File: src/rtl/sdm_pkg.sv
// Shared definitions for the MASH sigma-delta modulator and its decimating receiver.
package sdm_pkg;

  localparam int SDM_OUT_W = 4;

  typedef logic signed [SDM_OUT_W-1:0] sdm_sample_t;

  typedef enum logic {
    CIC_INTEG = 1'b0,
    CIC_COMB  = 1'b1
  } cic_mode_e;

  // Register growth of an N-stage CIC with differential delay 1 is N*log2(R) bits.
  function automatic int cic_bw(input int in_w, input int n, input int r_log2);
    return in_w + n * r_log2;
  endfunction

endpackage

File: src/rtl/cic_stage.sv
// One BW-bit CIC section: a registered integrator or a differential-delay-1 comb.
module cic_stage
  import sdm_pkg::*;
#(
  parameter int        BW        = 20,
  parameter cic_mode_e MODE      = CIC_INTEG,
  parameter bit        LOOKAHEAD = 1'b0
) (
  input  logic          clk,
  input  logic          rst,
  input  logic          en,
  input  logic [BW-1:0] din,
  output logic [BW-1:0] y
);

  logic [BW-1:0] q;
  logic [BW-1:0] sum;
  logic [BW-1:0] diff;

  // Modulo-2^BW arithmetic; wrap is what keeps the CIC exact.
  always_comb begin
    sum  = q + din;
    diff = din - q;
  end

  always_ff @(posedge clk) begin
    if (rst) begin
      q <= '0;
    end else if (en) begin
      q <= (MODE == CIC_COMB) ? din : sum;
    end
  end

  // The last integrator feeds the combs its post-update value, hence LOOKAHEAD.
  always_comb begin
    if (MODE == CIC_COMB) begin
      y = diff;
    end else if (LOOKAHEAD) begin
      y = sum;
    end else begin
      y = q;
    end
  end

endmodule

File: src/rtl/sdm_decim.sv
// sinc^N decimator for the 4-bit MASH output stream. Define SDM_DECIM_ROUND_EN for
// round-half-up output with saturation and a sticky ovf flag (default: truncation).
module sdm_decim
  import sdm_pkg::*;
#(
  parameter int W      = 16,
  parameter int R_LOG2 = 4,
  parameter int N      = 4
) (
  input  logic                 clk,
  input  logic                 rst,
  input  logic [SDM_OUT_W-1:0] sdm_in,
  input  logic                 sdm_vld,
  output logic [W-1:0]         dout,
  output logic                 dout_vld,
  output logic                 ovf
);

  localparam int BW = cic_bw(SDM_OUT_W, N, R_LOG2);

  if (BW < W) begin : g_bw_check
    $error("sdm_decim: internal width BW=%0d is narrower than output width W=%0d", BW, W);
  end

  sdm_sample_t         sample;
  logic [BW-1:0]       integ [0:N];
  logic [BW-1:0]       comb  [0:N];
  logic [R_LOG2-1:0]   cnt;
  logic                strobe;
  logic [W-1:0]        scaled;

  assign sample   = sdm_sample_t'(sdm_in);
  assign integ[0] = {{(BW - SDM_OUT_W){sample[SDM_OUT_W-1]}}, sample};
  assign comb[0]  = integ[N];
  assign strobe   = sdm_vld && (cnt == '1);

  for (genvar k = 1; k <= N; k++) begin : g_integ
    cic_stage #(
      .BW        (BW),
      .MODE      (CIC_INTEG),
      .LOOKAHEAD (k == N)
    ) u_integ (
      .clk (clk),
      .rst (rst),
      .en  (sdm_vld),
      .din (integ[k-1]),
      .y   (integ[k])
    );
  end

  for (genvar k = 1; k <= N; k++) begin : g_comb
    cic_stage #(
      .BW        (BW),
      .MODE      (CIC_COMB),
      .LOOKAHEAD (1'b0)
    ) u_comb (
      .clk (clk),
      .rst (rst),
      .en  (strobe),
      .din (comb[k-1]),
      .y   (comb[k])
    );
  end

  always_ff @(posedge clk) begin
    if (rst) begin
      cnt <= '0;
    end else if (sdm_vld) begin
      cnt <= cnt + 1'b1;
    end
  end

`ifdef SDM_DECIM_ROUND_EN
  localparam int          RND_SH = (BW > W) ? (BW - W - 1) : 0;
  localparam logic [BW:0] RND    = (BW > W) ? ((BW + 1)'(1) << RND_SH) : '0;

  logic [BW:0] rsum;
  logic        sat;

  // A carry into the sign bit can only happen on the positive side.
  always_comb begin
    rsum   = {comb[N][BW-1], comb[N]} + RND;
    sat    = rsum[BW] != rsum[BW-1];
    scaled = sat ? {1'b0, {(W - 1){1'b1}}} : rsum[BW-1:BW-W];
  end

  always_ff @(posedge clk) begin
    if (rst) begin
      ovf <= 1'b0;
    end else if (strobe && sat) begin
      ovf <= 1'b1;
    end
  end
`else
  assign scaled = comb[N][BW-1:BW-W];
  assign ovf    = 1'b0;
`endif

  always_ff @(posedge clk) begin
    if (rst) begin
      dout     <= '0;
      dout_vld <= 1'b0;
    end else begin
      dout_vld <= strobe;
      if (strobe) begin
        dout <= scaled;
      end
    end
  end

endmodule

File: config.mk
export PLATFORM = asap7
export DESIGN_NAME = sdm_decim
export DESIGN_NICKNAME = d
export VERILOG_FILES = /design/src/rtl/sdm_pkg.sv /design/src/rtl/cic_stage.sv /design/src/rtl/sdm_decim.sv
export SDC_FILE = /design/constraint.sdc
export NUM_CORES = 1
export LEC_CHECK = 0
export BUFFER_PORTS_ARGS = -buffer_cell BUFx3_ASAP7_75t_R
export CAP_MARGIN = 5
export CORE_ASPECT_RATIO = 1.25
export CORE_MARGIN = 1
export CORE_UTILIZATION = 60
export CORNER = TC
export DETAILED_ROUTE_END_ITERATION = 8
export PLACE_DENSITY = 0.83
export SLEW_MARGIN = 30
export SYNTH_ARGS = -nofsm -noshare
export SYNTH_HDL_FRONTEND = slang
export SYNTH_SLANG_ARGS = --single-unit
File: constraint.sdc
# times in ps, capacitances in fF
create_clock -name clk -period 1445 [get_ports clk]
set_input_delay 144.5 -clock clk [delete_from_list [all_inputs] [get_ports clk]]
set_output_delay 144.5 -clock clk [all_outputs]
set_load 3 [all_outputs]
# ---- After elaboration in Yosys (flattened, before gate mapping)
# Index checks and enable logic that the tools add are counted.
dict set report word_totals {
  register_bits 181
}
dict set report op_classes {
  n_addsub 9
  n_reduce_logical 1
  eq_ne 1
}
# cell n
set ops {}
lappend ops {{20-bit adder} 4}
lappend ops {{20-bit subtractor} 4}
lappend ops {{4-bit by 1-bit adder with 4-bit output (second input constant)} 1}
lappend ops {{4-bit equality test (second input constant)} 1}
lappend ops {{1-bit logical AND} 1}

# ---- Longest topological paths before layout
# Gate-level depths: netlist of the first run.
dict set report depth {
  ltp_word 5
  mapped_depth 34
  depth_no_buf 33
}

# ---- Cells and area by module
# From an unflattened synthesis of the first run, not the netlist that was laid out.
dict set report hier_totals {
  hier_cells 2171
  area_unflattened_um2 264.612
}
# module seq_area_each_um2 area_per_inst_um2 cells_per_inst instances
set modules_own_cells {}
lappend modules_own_cells {{cic_stage at g_comb[1].u_comb ...} 5.832 28.679 227 4}
lappend modules_own_cells {{cic_stage at g_integ[1].u_integ ...} 5.832 34.205 291 3}
lappend modules_own_cells {{cic_stage at g_integ[4].u_integ} 5.832 33.753 291 1}
lappend modules_own_cells {sdm_decim 6.124 13.530 99 1}

# ---- Worst setup path before layout of the first run
# OpenSTA, ideal clock, no wires.
dict set report synth_timing {
  path_kind {reg-to-reg}
  start {reg g_integ[3].u_integ.q[1]}
  end {reg dout[15]}
  required_time_ps 1427.4
  arrival_ps 1189.7
  stages_incl_launch_ff 34
  period_less_slack_ps 1207.3
  slack_ps 237.7
  path_cell_list {DFFHQNx1 > INVx1 > FAx1 > FAx1 > INVx1 > FAx1 > FAx1 > INVx1 > FAx1 > INVx1 > FAx1 > XNOR2x2 > XNOR2x2 > XNOR2x1 > MAJx2 > MAJx2 > MAJx2 > MAJx2 > MAJx2 > MAJx2 > AO221x1 > AO31x2 > MAJx2 > AO21x1 > MAJx2 > MAJx2 > FAx1 > INVx1 > OR2x2 > AND2x2 > AO32x1 > AO211x2 > AND3x1 > OR3x1}
}
# item line
set synth_rtl {}
lappend synth_rtl {{start, declared} cic_stage.sv:16} ;# logic [BW-1:0] q;
lappend synth_rtl {{start signal, assigned} cic_stage.sv:30} ;# q <= (MODE == CIC_COMB) ? din : sum;
lappend synth_rtl {{end signal, assigned} sdm_decim.sv:106} ;# dout <= scaled;
lappend synth_rtl {{end, declared} sdm_decim.sv:14} ;# output logic [W-1:0] dout,

==> results, run 1 <==
- The run finished with clean final reports.
- The die is 23.0 um tall.
- The number of warnings issued by yosys is 1.
- The source-to-sink clock delay at the later pin of the worst-skew pair is 89 ps.
- Prior to clock tree synthesis, the placed netlist has a worst setup slack of 151 ps.
- From left edge to right edge, the die measures 18.8 um.
- The area of the die is 432 um2.
- The synthesized flop and latch total is ~180.
- Setup violations remaining at the end of the flow were counted as 0.
- In the synthesized netlist, the number of instances is 1,591.
- The internal power summed over all cells is 0.000319 W.
- The floorplan step defined a core boundary enclosing 348 um2.
- Grouping stages by cell kind, the critical path spends the most delay in adder cells.
- In this run, flip-flops and latches consume 35.5% of the power.
- The final net count is 1,548.
- The library cell occupying the most area in the post-synthesis netlist is DFFHQNx1.
- Entering global routing, the biggest net connects between 70 and 80 pins.
- The smallest clock period supported by the final layout is computed as between 1000 and 1500 ps.
- The number of violations of the max-capacitance limit is 0.
- The buffer type at the clock tree root is BUFx4.
- Row generation in the floorplan step produced 77 rows.
- For this run, design rule violations remaining after detail routing come to 0.
- Buffers inserted during clock tree synthesis total 17.
- Setup repair after global routing left no endpoint under its margin.
- In the global route stage, overall resource usage came out at 9.02%.
- TritonCTS built the clock tree.
- Counting along the longest clock path gives a buffer depth of 2.
- The worst hold path belongs to the class reg2reg.
- The analysis attributes to net switching a power of 0.000162 W.
- The detailed-route via count is 13.4k.
- For this design the ratio of total power to cell area is 2240 mW/mm2.
- Along the worst hold path, the cell count comes to 1.
- The cell depth of the worst setup path is 32.
- The fraction of registers with async set or reset after synthesis is 0%.
- In this run the remaining antenna-violating nets after routing total 0.
- The via count normalized by instance count is between 7 and 8.
- The worst hold slack across all endpoints is 52.3 ps.
- The worst-case vdd ir drop is 854 uV.
- Global routing finished with a remaining overflow of 0.
- The diode insertion count for antenna repair is 0.
- Sorting the synthesized cells by area gives the leading types as DFFHQNx1 (25%), XNOR2x2 (10%), MAJx2 (7.4%), AO22x1 (4.6%), XOR2x2 (4.3%).
- The number of slew-limit violations in the final report is 0.
- Clock-pin slew was measured on the worst setup and hold paths at about 18 ps.
- The deepest level of the CTS H-tree is 4.
- The count of clock tree sinks is 181.
- The count of routing violations after the opening detailed-route iteration is 294.
- The total routed wirelength is 3140 um.
- The critical path data arrival time is around 1400 ps.
- Summed over all failing endpoints, the final setup total negative slack is 0 ps.
- The effective utilization at floorplan is 60.8%.
- The area taken by multi-input logic gates is 143 um2.
- The iteration count of the initial detailed-routing pass is 4.
- The analysis attributes to cell leakage a power of between 150 and 200 nW.
- Detailed placement ended at an HPWL of 2280 um.
- The wire length of the first global-routing pass is 5380 um.
- Summing all non-filler instances in the final layout gives an area of 215 um2.
- Registers take 52.8 um2.
- The proportion of synthesized chip area in sequential cells is ~25%.
- The placed instances occupy a cell area of roughly 210 um2.
- The post-CTS repair timing setup buffer count is 0.
- In this run the worst path has a maximum fanout of 9.
- The relative slew slack is 36.4%.
- The kind of launch point of the worst setup path is a register.
- The post-route core utilization is 61.8%.
- Counting instances in the post-synthesis netlist gives the leading cell types as DFFHQNx1 (181), INVx1 (141), XNOR2x2 (137).
- The combinational share of power is a little under two fifths.
- The net count of the mapped netlist is 1,619.
- After synthesis the cells add up to 212 um2.
- The dominant synthesized flop cell is DFFHQNx1.
- The share of total power dissipated in the clock network is 26.1%.
- Counting the fill cells in the layout gives between 1.5k and 2k.
- The routed wirelength normalized by instance count is roughly 1.9 um.
- The endpoint class of the critical path is a register.
- By instance count, the cell type seen most on the critical path is MAJx2.
- The number of distinct standard cells referenced by the synthesized netlist is 52.
- The largest individual stage delay along the critical path comes from the cell FAx1.
- The area growth from synthesis to layout is 1.58%.
- The final critical-path setup slack is approximately 140 ps.
- The transition time of the tightest slew-check pin is 204 ps.
- The I/O pin count is 25.
- The number of cell instances on the worst register-to-register path is 32.
- The worst stage delay on the critical path is around 110 ps.
- The critical path buffer and inverter count is 5.
- The class of the most critical setup path is reg2reg.
- The final count of hold timing violations was 0.
- The count of buffers added on input and output ports is 23.
- The highest attainable clock frequency is 768 MHz.
- The count of hold-fix buffers inserted at cts is 0.
- Once the clock tree was built, the resizer swapped 0 gates to a different size.
- The routability congestion estimate from global placement is 0.570.
- The most common cell in the synthesized netlist is DFFHQNx1.
- Each instance of the synthesized netlist takes up on average 0.133 um2.
- The via count of the first global-routing pass is approximately 13k.
- Across the routed clock network, the largest skew measured is 7.33 ps.
- The worst endpoint required time is approximately 1500 ps.
- Dividing the final minimum period by the clock period gives 90.1%.
- In this run the biggest area consumer among cell types represents between 20% and 30% of the synthesized area.
- The fraction of layout instances using a drive strength above 1 is 42.6%.
- In this run switching power makes up 33.6% of total power.
-- flip-flops by register name, indices dropped and copies added (netlist names) --
name,cells
dout_vld,1
g_integ.u_integ.y,60
g_comb.u_comb.q,80
g_integ.u_integ.q,20
dout,16
cnt,4
-- per-layer routing --
layer | wire, um | up-vias | global-route usage [%] | share of wire [%]
M1 | - | 5417 | - | -
M2 | 1190 | 7462 | 19.3 | 38
M3 | 1740 | 456 | 20.8 | 55
M4 | 180 | 32 | 1.51 | 5.7
M5 | 36 | 0 | 1.60 | 1.1
M6 | 0 | 0 | 0 | 0
M7 | 0 | - | 0 | 0
-- worst reg2reg max path: cells and delay by family (launching register included) --
| family | cells | stage delay, ps |
|---|---|---|
| AOI/OAI and AO/OA | 5 | 141 |
| adders and majority gates | 17 | 799 |
| buffers and inverters | 5 | 139 |
| DFF | 1 | 91 |
| and+or+nand+nor | 5 | 118 |
-- cells in the final DEF (no fill, tap or decap), types with 6 or more instances in the layout --
| cell | count |
|---|---|
| OAI21x1 | 16 |
| BUFx10 | 17 |
| AOI221x1 | 7 |
| OAI22x1 | 25 |
| NAND3x1 | 11 |
| XNOR2x1 | 10 |
| OR3x1 | 26 |
| AO22x1 | 75 |
| OA21x2 | 79 |
| BUFx3 | 27 |
| OA31x2 | 12 |
| OR5x1 | 6 |
| MAJx2 | 119 |
| OA211x2 | 56 |
| AO31x2 | 14 |
| OA22x2 | 7 |
| AOI21x1 | 58 |
| AO21x1 | 51 |
| XNOR2x2 | 137 |
| AO32x1 | 13 |
| OR4x1 | 27 |
| INVx1 | 138 |
| OR2x2 | 32 |
| DFFHQNx1 | 181 |
| AO221x1 | 11 |
| AND2x2 | 55 |
| NOR2x1 | 20 |
| NAND2x1 | 69 |
| AOI211x1 | 7 |
| XOR2x2 | 57 |
| FAx1 | 21 |
| AOI22x1 | 7 |
| AND4x1 | 20 |
| AO211x2 | 7 |
| AND3x1 | 76 |
-- area by class of cell --
| type | instances | share of cell area, % |
|---|---|---|
| Multi-Input combinational cell | 1147 | 66.6 |
| Clock inverter | 8 | 0.332 |
| Timing Repair Buffer | 29 | 1.33 |
| Tie cell | 1 | 0.0203 |
| Sequential cell | 181 | 24.5 |
| Inverter | 143 | 2.94 |
| Clock buffer | 24 | 2.14 |
| Tap cell | 154 | 2.09 |
-- logic make-up after synthesis --
| kind of cell | share of synthesized area [%] |
|---|---|
| simple gates | 15.5 |
| fa+ha+maj | 9.40 |
| buf+inv | 7.38 |
| flops | 24.9 |
| xor+xnor | 15.5 |
| other cells | 0.0207 |
| compound gates | 27.2 |
-- per-stage QoR --
stage	instances	power, W
6_report	1687	0.000482
2_1_floorplan	1591	0.000353
3_3_place_gp	1653	0.000357
5_1_grt	1687	0.000496
4_1_cts	1687	0.000483
3_5_place_dp	1655	0.000361
-- path summary, 6_finish.rpt --
kind                                             start                    end  slack [ps]
setup reg to reg  g_integ[3].u_integ.y[0]$_SDFFE_PP0P_  dout[15]$_SDFFE_PP0P_         144
setup / recovery  g_integ[3].u_integ.y[0]$_SDFFE_PP0P_  dout[15]$_SDFFE_PP0P_         144
hold reg to reg                  dout[12]$_SDFFE_PP0P_  dout[12]$_SDFFE_PP0P_          52
hold / removal                   dout[12]$_SDFFE_PP0P_  dout[12]$_SDFFE_PP0P_          52
-- power groups by stage --
stage | clock network (W) | logic [W] | registers, W
2_1_floorplan | 0 | 0.000187 | 0.000166
3_3_place_gp | 0 | 0.000182 | 0.000176
6_report | 0.000126 | 0.000185 | 0.000171
4_1_cts | 0.000127 | 0.000185 | 0.000171
3_5_place_dp | 0 | 0.000185 | 0.000176
5_1_grt | 0.000132 | 0.000193 | 0.000172
No activity file was read; power rests on OpenSTA's default activity.
==> inputs of run 2 (changes only) <==
CORE_MARGIN = 0.5   (was 1)
MAX_ROUTING_LAYER = M5   (was not set)
==> run 2 against run 1 <==
  * First-iteration DRC count grew 19%
  * Highest routed layer unchanged
  * Sequential power is essentially flat
  * Critical path depth grew 1
  * Maximum frequency grew 0.51%
  * Worst setup slack gained 6.6 ps
  * Largest power group unchanged
  * Global-route usage grew 3.9 points
  * Hold slack gained 0.49 ps
  * Register-to-register slack gained 7 ps
==> results, run 2 (same netlist as run 1, synthesis figures left out) <==
- The floorplan step set the die width to 17.8 um.
- The wire-length estimate of the detail-placed layout is 2280 um.
- After detailed routing, the wire length on M2 is 1200 um.
- The number of buffers created by CTS is 17.
- The number of flip-flops in the largest register is 80.
- Timing would allow up to approximately 770 MHz.
- The number of fill cells is between 1.5k and 2k.
- The worst setup slack after placement is 151 ps.
- In this design, the stage delay of the slowest critical-path cell is 108 ps.
- The die boundary height is 22.0 um.
- The class of the most critical setup path is reg2reg.
- In the detailed route, the total length drawn on M3 is 1780 um.
- The routed wirelength normalized by instance count is 1.87 um.
- The number of violations of the max-capacitance limit is 0.
- The final setup TNS is 0 ps.
- The die covers 392 um2.
- The most common cell after layout, fill and taps aside is DFFHQNx1.
- The count of unresolved DRC violations after routing is 0.
- In this run the static leakage power is 198 nW.
- After global routing the overflow that remains totals 0.
- Counting I/O delays and the setup requirement, the final critical path takes 1295 ps.
- The diode insertion count for antenna repair is 0.
- The total number of placement rows is 77.
- The deepest level of the CTS H-tree is 4.
- The final count of hold timing violations was 0.
- The final critical-path setup slack is 150 ps.
- Dividing the detail-routed via count by the number of cells gives 7.97.
- In this run the remaining antenna-violating nets after routing total 0.
- For the final database, setup skew stands at 6.54 ps.
- The count of hold-fix buffers inserted at cts is 0.
- Routability-driven placement finished with a final weighted congestion of 0.623.
- The count of buffers added on input and output ports is 23.
- The total routed wirelength is roughly 3200 um.
- The transition time of the tightest slew-check pin is approximately 180 ps.
- The clock tree from TritonCTS is built.
- The core footprint is 348 um2.
- Leaving out fill and tap cells, the most frequent cells in the layout are DFFHQNx1 (181), INVx1 (138), XNOR2x2 (137), MAJx2 (119), OA21x2 (79).
- The iteration count of the initial detailed-routing pass is 4.
- Cells with a size suffix above 1 make up 42.6% of the layout.
- In this run the deepest clock path goes through 2 buffers.
- The biggest fanout along the worst timing path is 9.
- After the first detailed-routing iteration, the DRC count stood at between 300 and 400.
- For this design the ratio of total power to cell area is 2260 mW/mm2.
- From synthesis to final layout, the design area changed by 1.92%.
- The worst endpoint required time is ~1500 ps.
- The total design power is a little under 0.0005 W.
- The post-route fraction of the period consumed by the critical path is 89.6%.
- The post-route cell area is approximately 220 um2.
- For this run, the post-layout net count is 1,549.
- The worst setup path is captured at a register.
- Clock-pin slew was measured on the worst setup and hold paths at approximately 21 ps.
- At the worst endpoint, the arrival time is 1369 ps.
- Once placement finished, the instance area stood at 210 um2.
- Once the clock tree was built, the resizer swapped 0 gates to a different size.
- The worst hold slack across all endpoints is 52.8 ps.
- The source-to-sink clock delay at the later pin of the worst-skew pair is just under 90 ps.
- The maximum number of pins on one net before global-route repair is 94.
- Setup violations remaining at the end of the flow were counted as 0.
- The sequential cell area in the final layout is 52.8 um2.
- The effective utilization at floorplan is around three fifths.
- The min-delay analysis places its worst path in the category reg2reg.
- Headroom to the max-slew limit came out at 43.6%.
- After detailed routing, the M4 layer carries 147 um of wire.
- The number of slew-limit violations in the final report is 0.
- The cell sitting at the root of the clock tree is a BUFx4.
- The cell with the largest stage delay on the worst path is FAx1.
- The global-route total usage across every layer is 13.0%.
- The via count of the first global-routing pass came to 12.6k.
- In the final layout, the multi-input gates occupy 143 um2.
- The worst-case vdd ir drop is 869 uV.
- STA classifies the critical path startpoint as a register.
- The post-CTS repair timing setup buffer count is 0.
- The run finished with clean final reports.
- The detailed-route via count is 13.5k.
- Setup repair after global routing left no endpoint under its margin.
- The count of clock tree sinks is 181.
- The I/O pin count is 25.
- The largest register by flop count is g_comb.u_comb.q.
- The first global-routing pass estimated 5390 um of wire.
- The highest metal layer with signal wires is M5.
- In this design, the critical path's most frequently occurring cell is MAJx2.
-- run 2: critical path: cells and delay by family (launching register included) --
| kind | cells | cell delay [ps] |
|---|---|---|
| AND/OR/NAND/NOR | 5 | 115 |
| AO/OA/AOI/OAI | 5 | 139 |
| flip-flops | 1 | 91 |
| buffers and inverters | 4 | 105 |
| adder cells (fa/ha/maj) | 16 | 718 |
| XOR/XNOR | 3 | 107 |
-- run 2: final timing paths --
check / startpoint / to / slack [ps] / depth (start not counted)
worst min register to register: dout[12]$_SDFFE_PP0P_ / dout[12]$_SDFFE_PP0P_ / 53 / 1
worst max register to register: g_integ[3].u_integ.y[0]$_SDFFE_PP0P_ / dout[15]$_SDFFE_PP0P_ / 150 / 33
worst min-delay path: dout[12]$_SDFFE_PP0P_ / dout[12]$_SDFFE_PP0P_ / 53 / 1
worst max-delay path: g_integ[3].u_integ.y[0]$_SDFFE_PP0P_ / dout[15]$_SDFFE_PP0P_ / 150 / 33
-- run 2: metrics by stage --
step,util [%],std cells
2_1_floorplan,-,1591
6_report,62.0,1688
3_5_place_dp,60.3,1656
4_1_cts,62.0,1688
5_1_grt,62.0,1688
3_3_place_gp,60.1,1653
-- run 2: per-layer routing --
layer	global-route usage [%]	up-vias
M7	-	-
M6	-	0
M5	1.69	0
M4	1.50	43
M3	23.3	408
M2	21.2	7590
M1	-	5418
-- run 2: report_power, final --
part | switching [W] | internal (W) | leakage, nW
logic | 0.0000901 | 0.0000948 | 150
clock network | 0.0000611 | 0.0000706 | 8.16
registers | 0.0000137 | 0.000157 | 40.0
total | 0.000165 | 0.000322 | 198
-- run 2: final cells by class --
class,instances,share of cell area [%]
Multi-Input combinational cell,1147,66.4
Sequential cell,181,24.5
Inverter,143,2.93
Clock buffer,22,2.13
Tap cell,154,2.08
Timing Repair Buffer,30,1.42
Clock inverter,10,0.568
Tie cell,1,0.0203
==> inputs of run 3 (changes only) <==
CELL_PAD_IN_SITES_DETAIL_PLACEMENT = 0   (was not set)
CELL_PAD_IN_SITES_GLOBAL_PLACEMENT = 1   (was not set)
CORE_UTILIZATION = 52   (was 60)
CTS_CLUSTER_DIAMETER = 50   (was not set)
PLACE_DENSITY = 0.87   (was 0.83)
REMOVE_ABC_BUFFERS = 1   (was not set)
==> run 3 against run 2 <==
  * Via count fell by 2.9%
  * Sequential power barely moved
  * Combinational power barely moved
  * Critical path type unchanged
  * Non-clock buffer count fell by 2
  * Register-to-register slack improved by 5 ps
  * Maximum frequency rose by 0.35%
  * Sequential share of layout area fell by 0.29 points
  * Final area rose by 1.2%
  * First-iteration DRC count fell by 4.0%
  * Clock-buffer cell count rose by 2
  * Core utilization fell by 7.8 points
==> results, run 3 (same netlist as run 1, synthesis figures left out) <==
- The flow ran to the end, and the final reports show no timing, DRC or antenna violations.
- The setup check on the worst reg-to-reg path leaves a slack of 155 ps.
- The number of gates resized after CTS was 0.
- Static timing analysis puts the maximum clock frequency at between 700 and 800 MHz.
- The area added between synthesis and finish is 3.15%.
- The estimated wirelength of the detail-placed design is between 2000 and 2500 um.
- The count of input and output buffers is 23.
- The number of cells on the worst hold path is 1.
- Summed over all nets, wire length on M4 after detailed routing comes to roughly 110 um.
- Across every metal layer, demand over resource in global routing totals between 10% and 20%.
- The critical path in this run is classified as reg2reg.
- In this run the core area contains 83 standard-cell rows.
- The final count of hold timing violations is 0.
- 25 I/O pins were placed.
- The final clock skew is between 7 and 8 ps.
- The power per standard cell area is 2460 mW/mm2.
- The fraction of layout instances using a drive strength above 1 is 42.6%.
- At the placement stage, the worst setup path has a slack of 149 ps.
- The number of antenna-violating nets in the routed design is 0.
- The count of clock tree sinks is 181.
- The launch point of the worst hold path is g_comb[1].u_comb.q[2]$_SDFFE_PP0P_.
- The total routed wirelength is between 3000 and 4000 um.
- The net count of the finished layout is 1,547.
- Across the VDD grid, the largest voltage drop is 1070 uV.
- The final setup TNS is 0 ps.
- The source of the worst register-to-register timing path is g_integ[3].u_integ.y[0]$_SDFFE_PP0P_.
- Global routing finished with a remaining overflow of 0.
- The relative slew slack is 39.5%.
- The M2 wire length is 1250 um.
- The kind of launch point of the worst setup path is a register.
- In this run the worst path has a maximum fanout of 9.
- The shortest clock period the worst path allows after layout is 1290 ps.
- The number of slew-limit violations in the final report is 0.
- The number of cell instances on the worst register-to-register path is 30.
- The worst hold path terminates at g_comb[1].u_comb.q[2]$_SDFFE_PP0P_.
- The post-route core utilization is a little over half.
- The deepest level of the CTS H-tree is 4.
- The post-CTS repair timing setup buffer count is 0.
- Using the TritonRoute via totals, the vias-per-cell ratio works out to 7.70.
- The number of antenna diodes in the final layout is 0.
- For the worst-skew pair, the clock arrives at the later sink with an insertion delay of 83 ps.
- The path type of the worst min-delay path is reg2reg.
- The cell total after placement is 1,666.
- The via count of the first global-routing pass was 12.6k.
- Across all layers, the routed design uses 13.1k vias.
- The floorplan step defined a die boundary enclosing 449 um2.
- In this run the critical register-to-register path is captured at dout[15]$_SDFFE_PP0P_.
- The effective utilization at floorplan is 52.5%.
- For this design, the CTS-stage hold fixing added 0 buffers.
- From left edge to right edge, the die measures 19.0 um.
- The number of buffers created by CTS is 17.
- Setup repair after global routing left no endpoint under its margin.
- The first routing iteration left 337 violations.
- For this run, design rule violations remaining after detail routing come to 0.
- The most frequent cell on the critical path is MAJx2.
- The number of violations of the max-capacitance limit is 0.
- Leaving out fill and tap cells, the most frequent cells in the layout are DFFHQNx1 (181), INVx1 (138), XNOR2x2 (137), MAJx2 (119), OA21x2 (79).
- Of the available clock period, the critical path in the final layout requires 89.3%.
- The cell with the largest stage delay on the worst path is FAx1.
- Clock-pin slew was measured on the worst setup and hold paths at 14 ps.
- Detailed routing placed a total of around 1800 um of wire on M3.
- The clock tree from TritonCTS is built.
- The congestion estimate from routability-driven global placement came to 0.567.
- At the worst endpoint, the required time is between 1500 and 2000 ps.
- The die is 23.6 um tall.
- The transition time of the tightest slew-check pin is ~190 ps.
- The maximum root-to-sink buffer count is 2.
- After the flow finishes, the layout carries non-filler instances totaling 1,698.
- In this run the clock root is driven by a BUFx8.
- The routed wirelength normalized by instance count is roughly 1.9 um.
- The total leakage power is 201 nW.
- The largest register by flop count is g_comb.u_comb.q.
- The critical path data arrival time is 1363 ps.
- The core footprint is a little over 400 um2.
- The final critical-path setup slack is roughly 150 ps.
- On the worst path, the slowest cell contributes a delay of 109 ps.
- Entering global routing, the biggest net connects 77 pins.
- The first global-routing pass estimated 5380 um of wire.
- Setup violations remaining at the end of the flow were counted as 0.
- The iteration count of the initial detailed-routing pass is 4.
- STA classifies the critical path endpoint as a register.
- The most common cell after layout, fill and taps aside is DFFHQNx1.
- The register with the most flip-flops in the layout has 80 of them.
-- run 3: changes by cell type in the layout (fill, tap and decap cells not counted), sizes merged --
cell,delta
INV,-3
CKINVDC,+1
-- run 3: layout make-up --
class / instances / area, um2
Clock buffer: 24 / 7.41
Clock inverter: 8 / 1.21
Fill cell: 1972 / 185
Inverter: 143 / 6.33
Multi-Input combinational cell: 1147 / 143
Sequential cell: 181 / 52.8
Tap cell: 166 / 4.84
Tie cell: 1 / 0.0437
Timing Repair Buffer: 28 / 2.51
-- run 3: metrics by stage --
| step | hold WS (ps) | instance area, um2 | total power, W |
|---|---|---|---|
| 6_report | 52.3 | 218 | 0.000536 |
| 3_3_place_gp | 51.9 | 210 | 0.000358 |
| 5_1_grt | 53.8 | 218 | 0.000552 |
| 3_5_place_dp | 52.5 | 210 | 0.000361 |
| 2_1_floorplan | 50.5 | 202 | 0.000344 |
| 4_1_cts | 52.4 | 218 | 0.000539 |
-- run 3: metal layers --
| layer | vias to the layer above | share of wire (%) | track usage [%] |
|---|---|---|---|
| M7 | - | 0 | - |
| M6 | 0 | 0 | - |
| M5 | 0 | 1.1 | 1.64 |
| M4 | 26 | 3.6 | 1.65 |
| M3 | 300 | 56 | 19.9 |
| M2 | 7331 | 40 | 18.7 |
| M1 | 5416 | - | - |
-- run 3: worst max path at each step --
stage	from	end	slack, ps	cells after the start
6_report	g_integ[3].u_integ.y[0]$_SDFFE_PP0P_	dout[15]$_SDFFE_PP0P_	155	30
5_1_grt	g_integ[3].u_integ.y[0]$_SDFFE_PP0P_	dout[15]$_SDFFE_PP0P_	101	32
4_1_cts	g_integ[3].u_integ.y[0]$_SDFFE_PP0P_	dout[15]$_SDFFE_PP0P_	144	30
3_5_place_dp	g_integ[3].u_integ.y[0]$_SDFFE_PP0P_	dout[15]$_SDFFE_PP0P_	149	32
3_3_place_gp	g_integ[3].u_integ.y[0]$_SDFFE_PP0P_	dout[15]$_SDFFE_PP0P_	167	32
2_1_floorplan	g_integ[3].u_integ.y[0]$_SDFFE_PP0P_	dout[15]$_SDFFE_PP0P_	229	33
-- run 3: worst max-delay path: cells and delay by family, from the launching register on --
family	cells	cell delay (ps)
AO/OA/AOI/OAI	5	162
XOR/XNOR	1	56
adder cells (fa/ha/maj)	17	790
buffers and inverters	5	123
flip-flops	1	89
AND/OR/NAND/NOR	2	59
-- run 3: report_power, final --
part           leakage [nW]  switching, W  internal (W)  total (W)
registers              40.0     0.0000135      0.000158   0.000172
clock network          12.7     0.0000674      0.000113   0.000180
logic                   148     0.0000894     0.0000949   0.000184
total                   201      0.000170      0.000366   0.000536
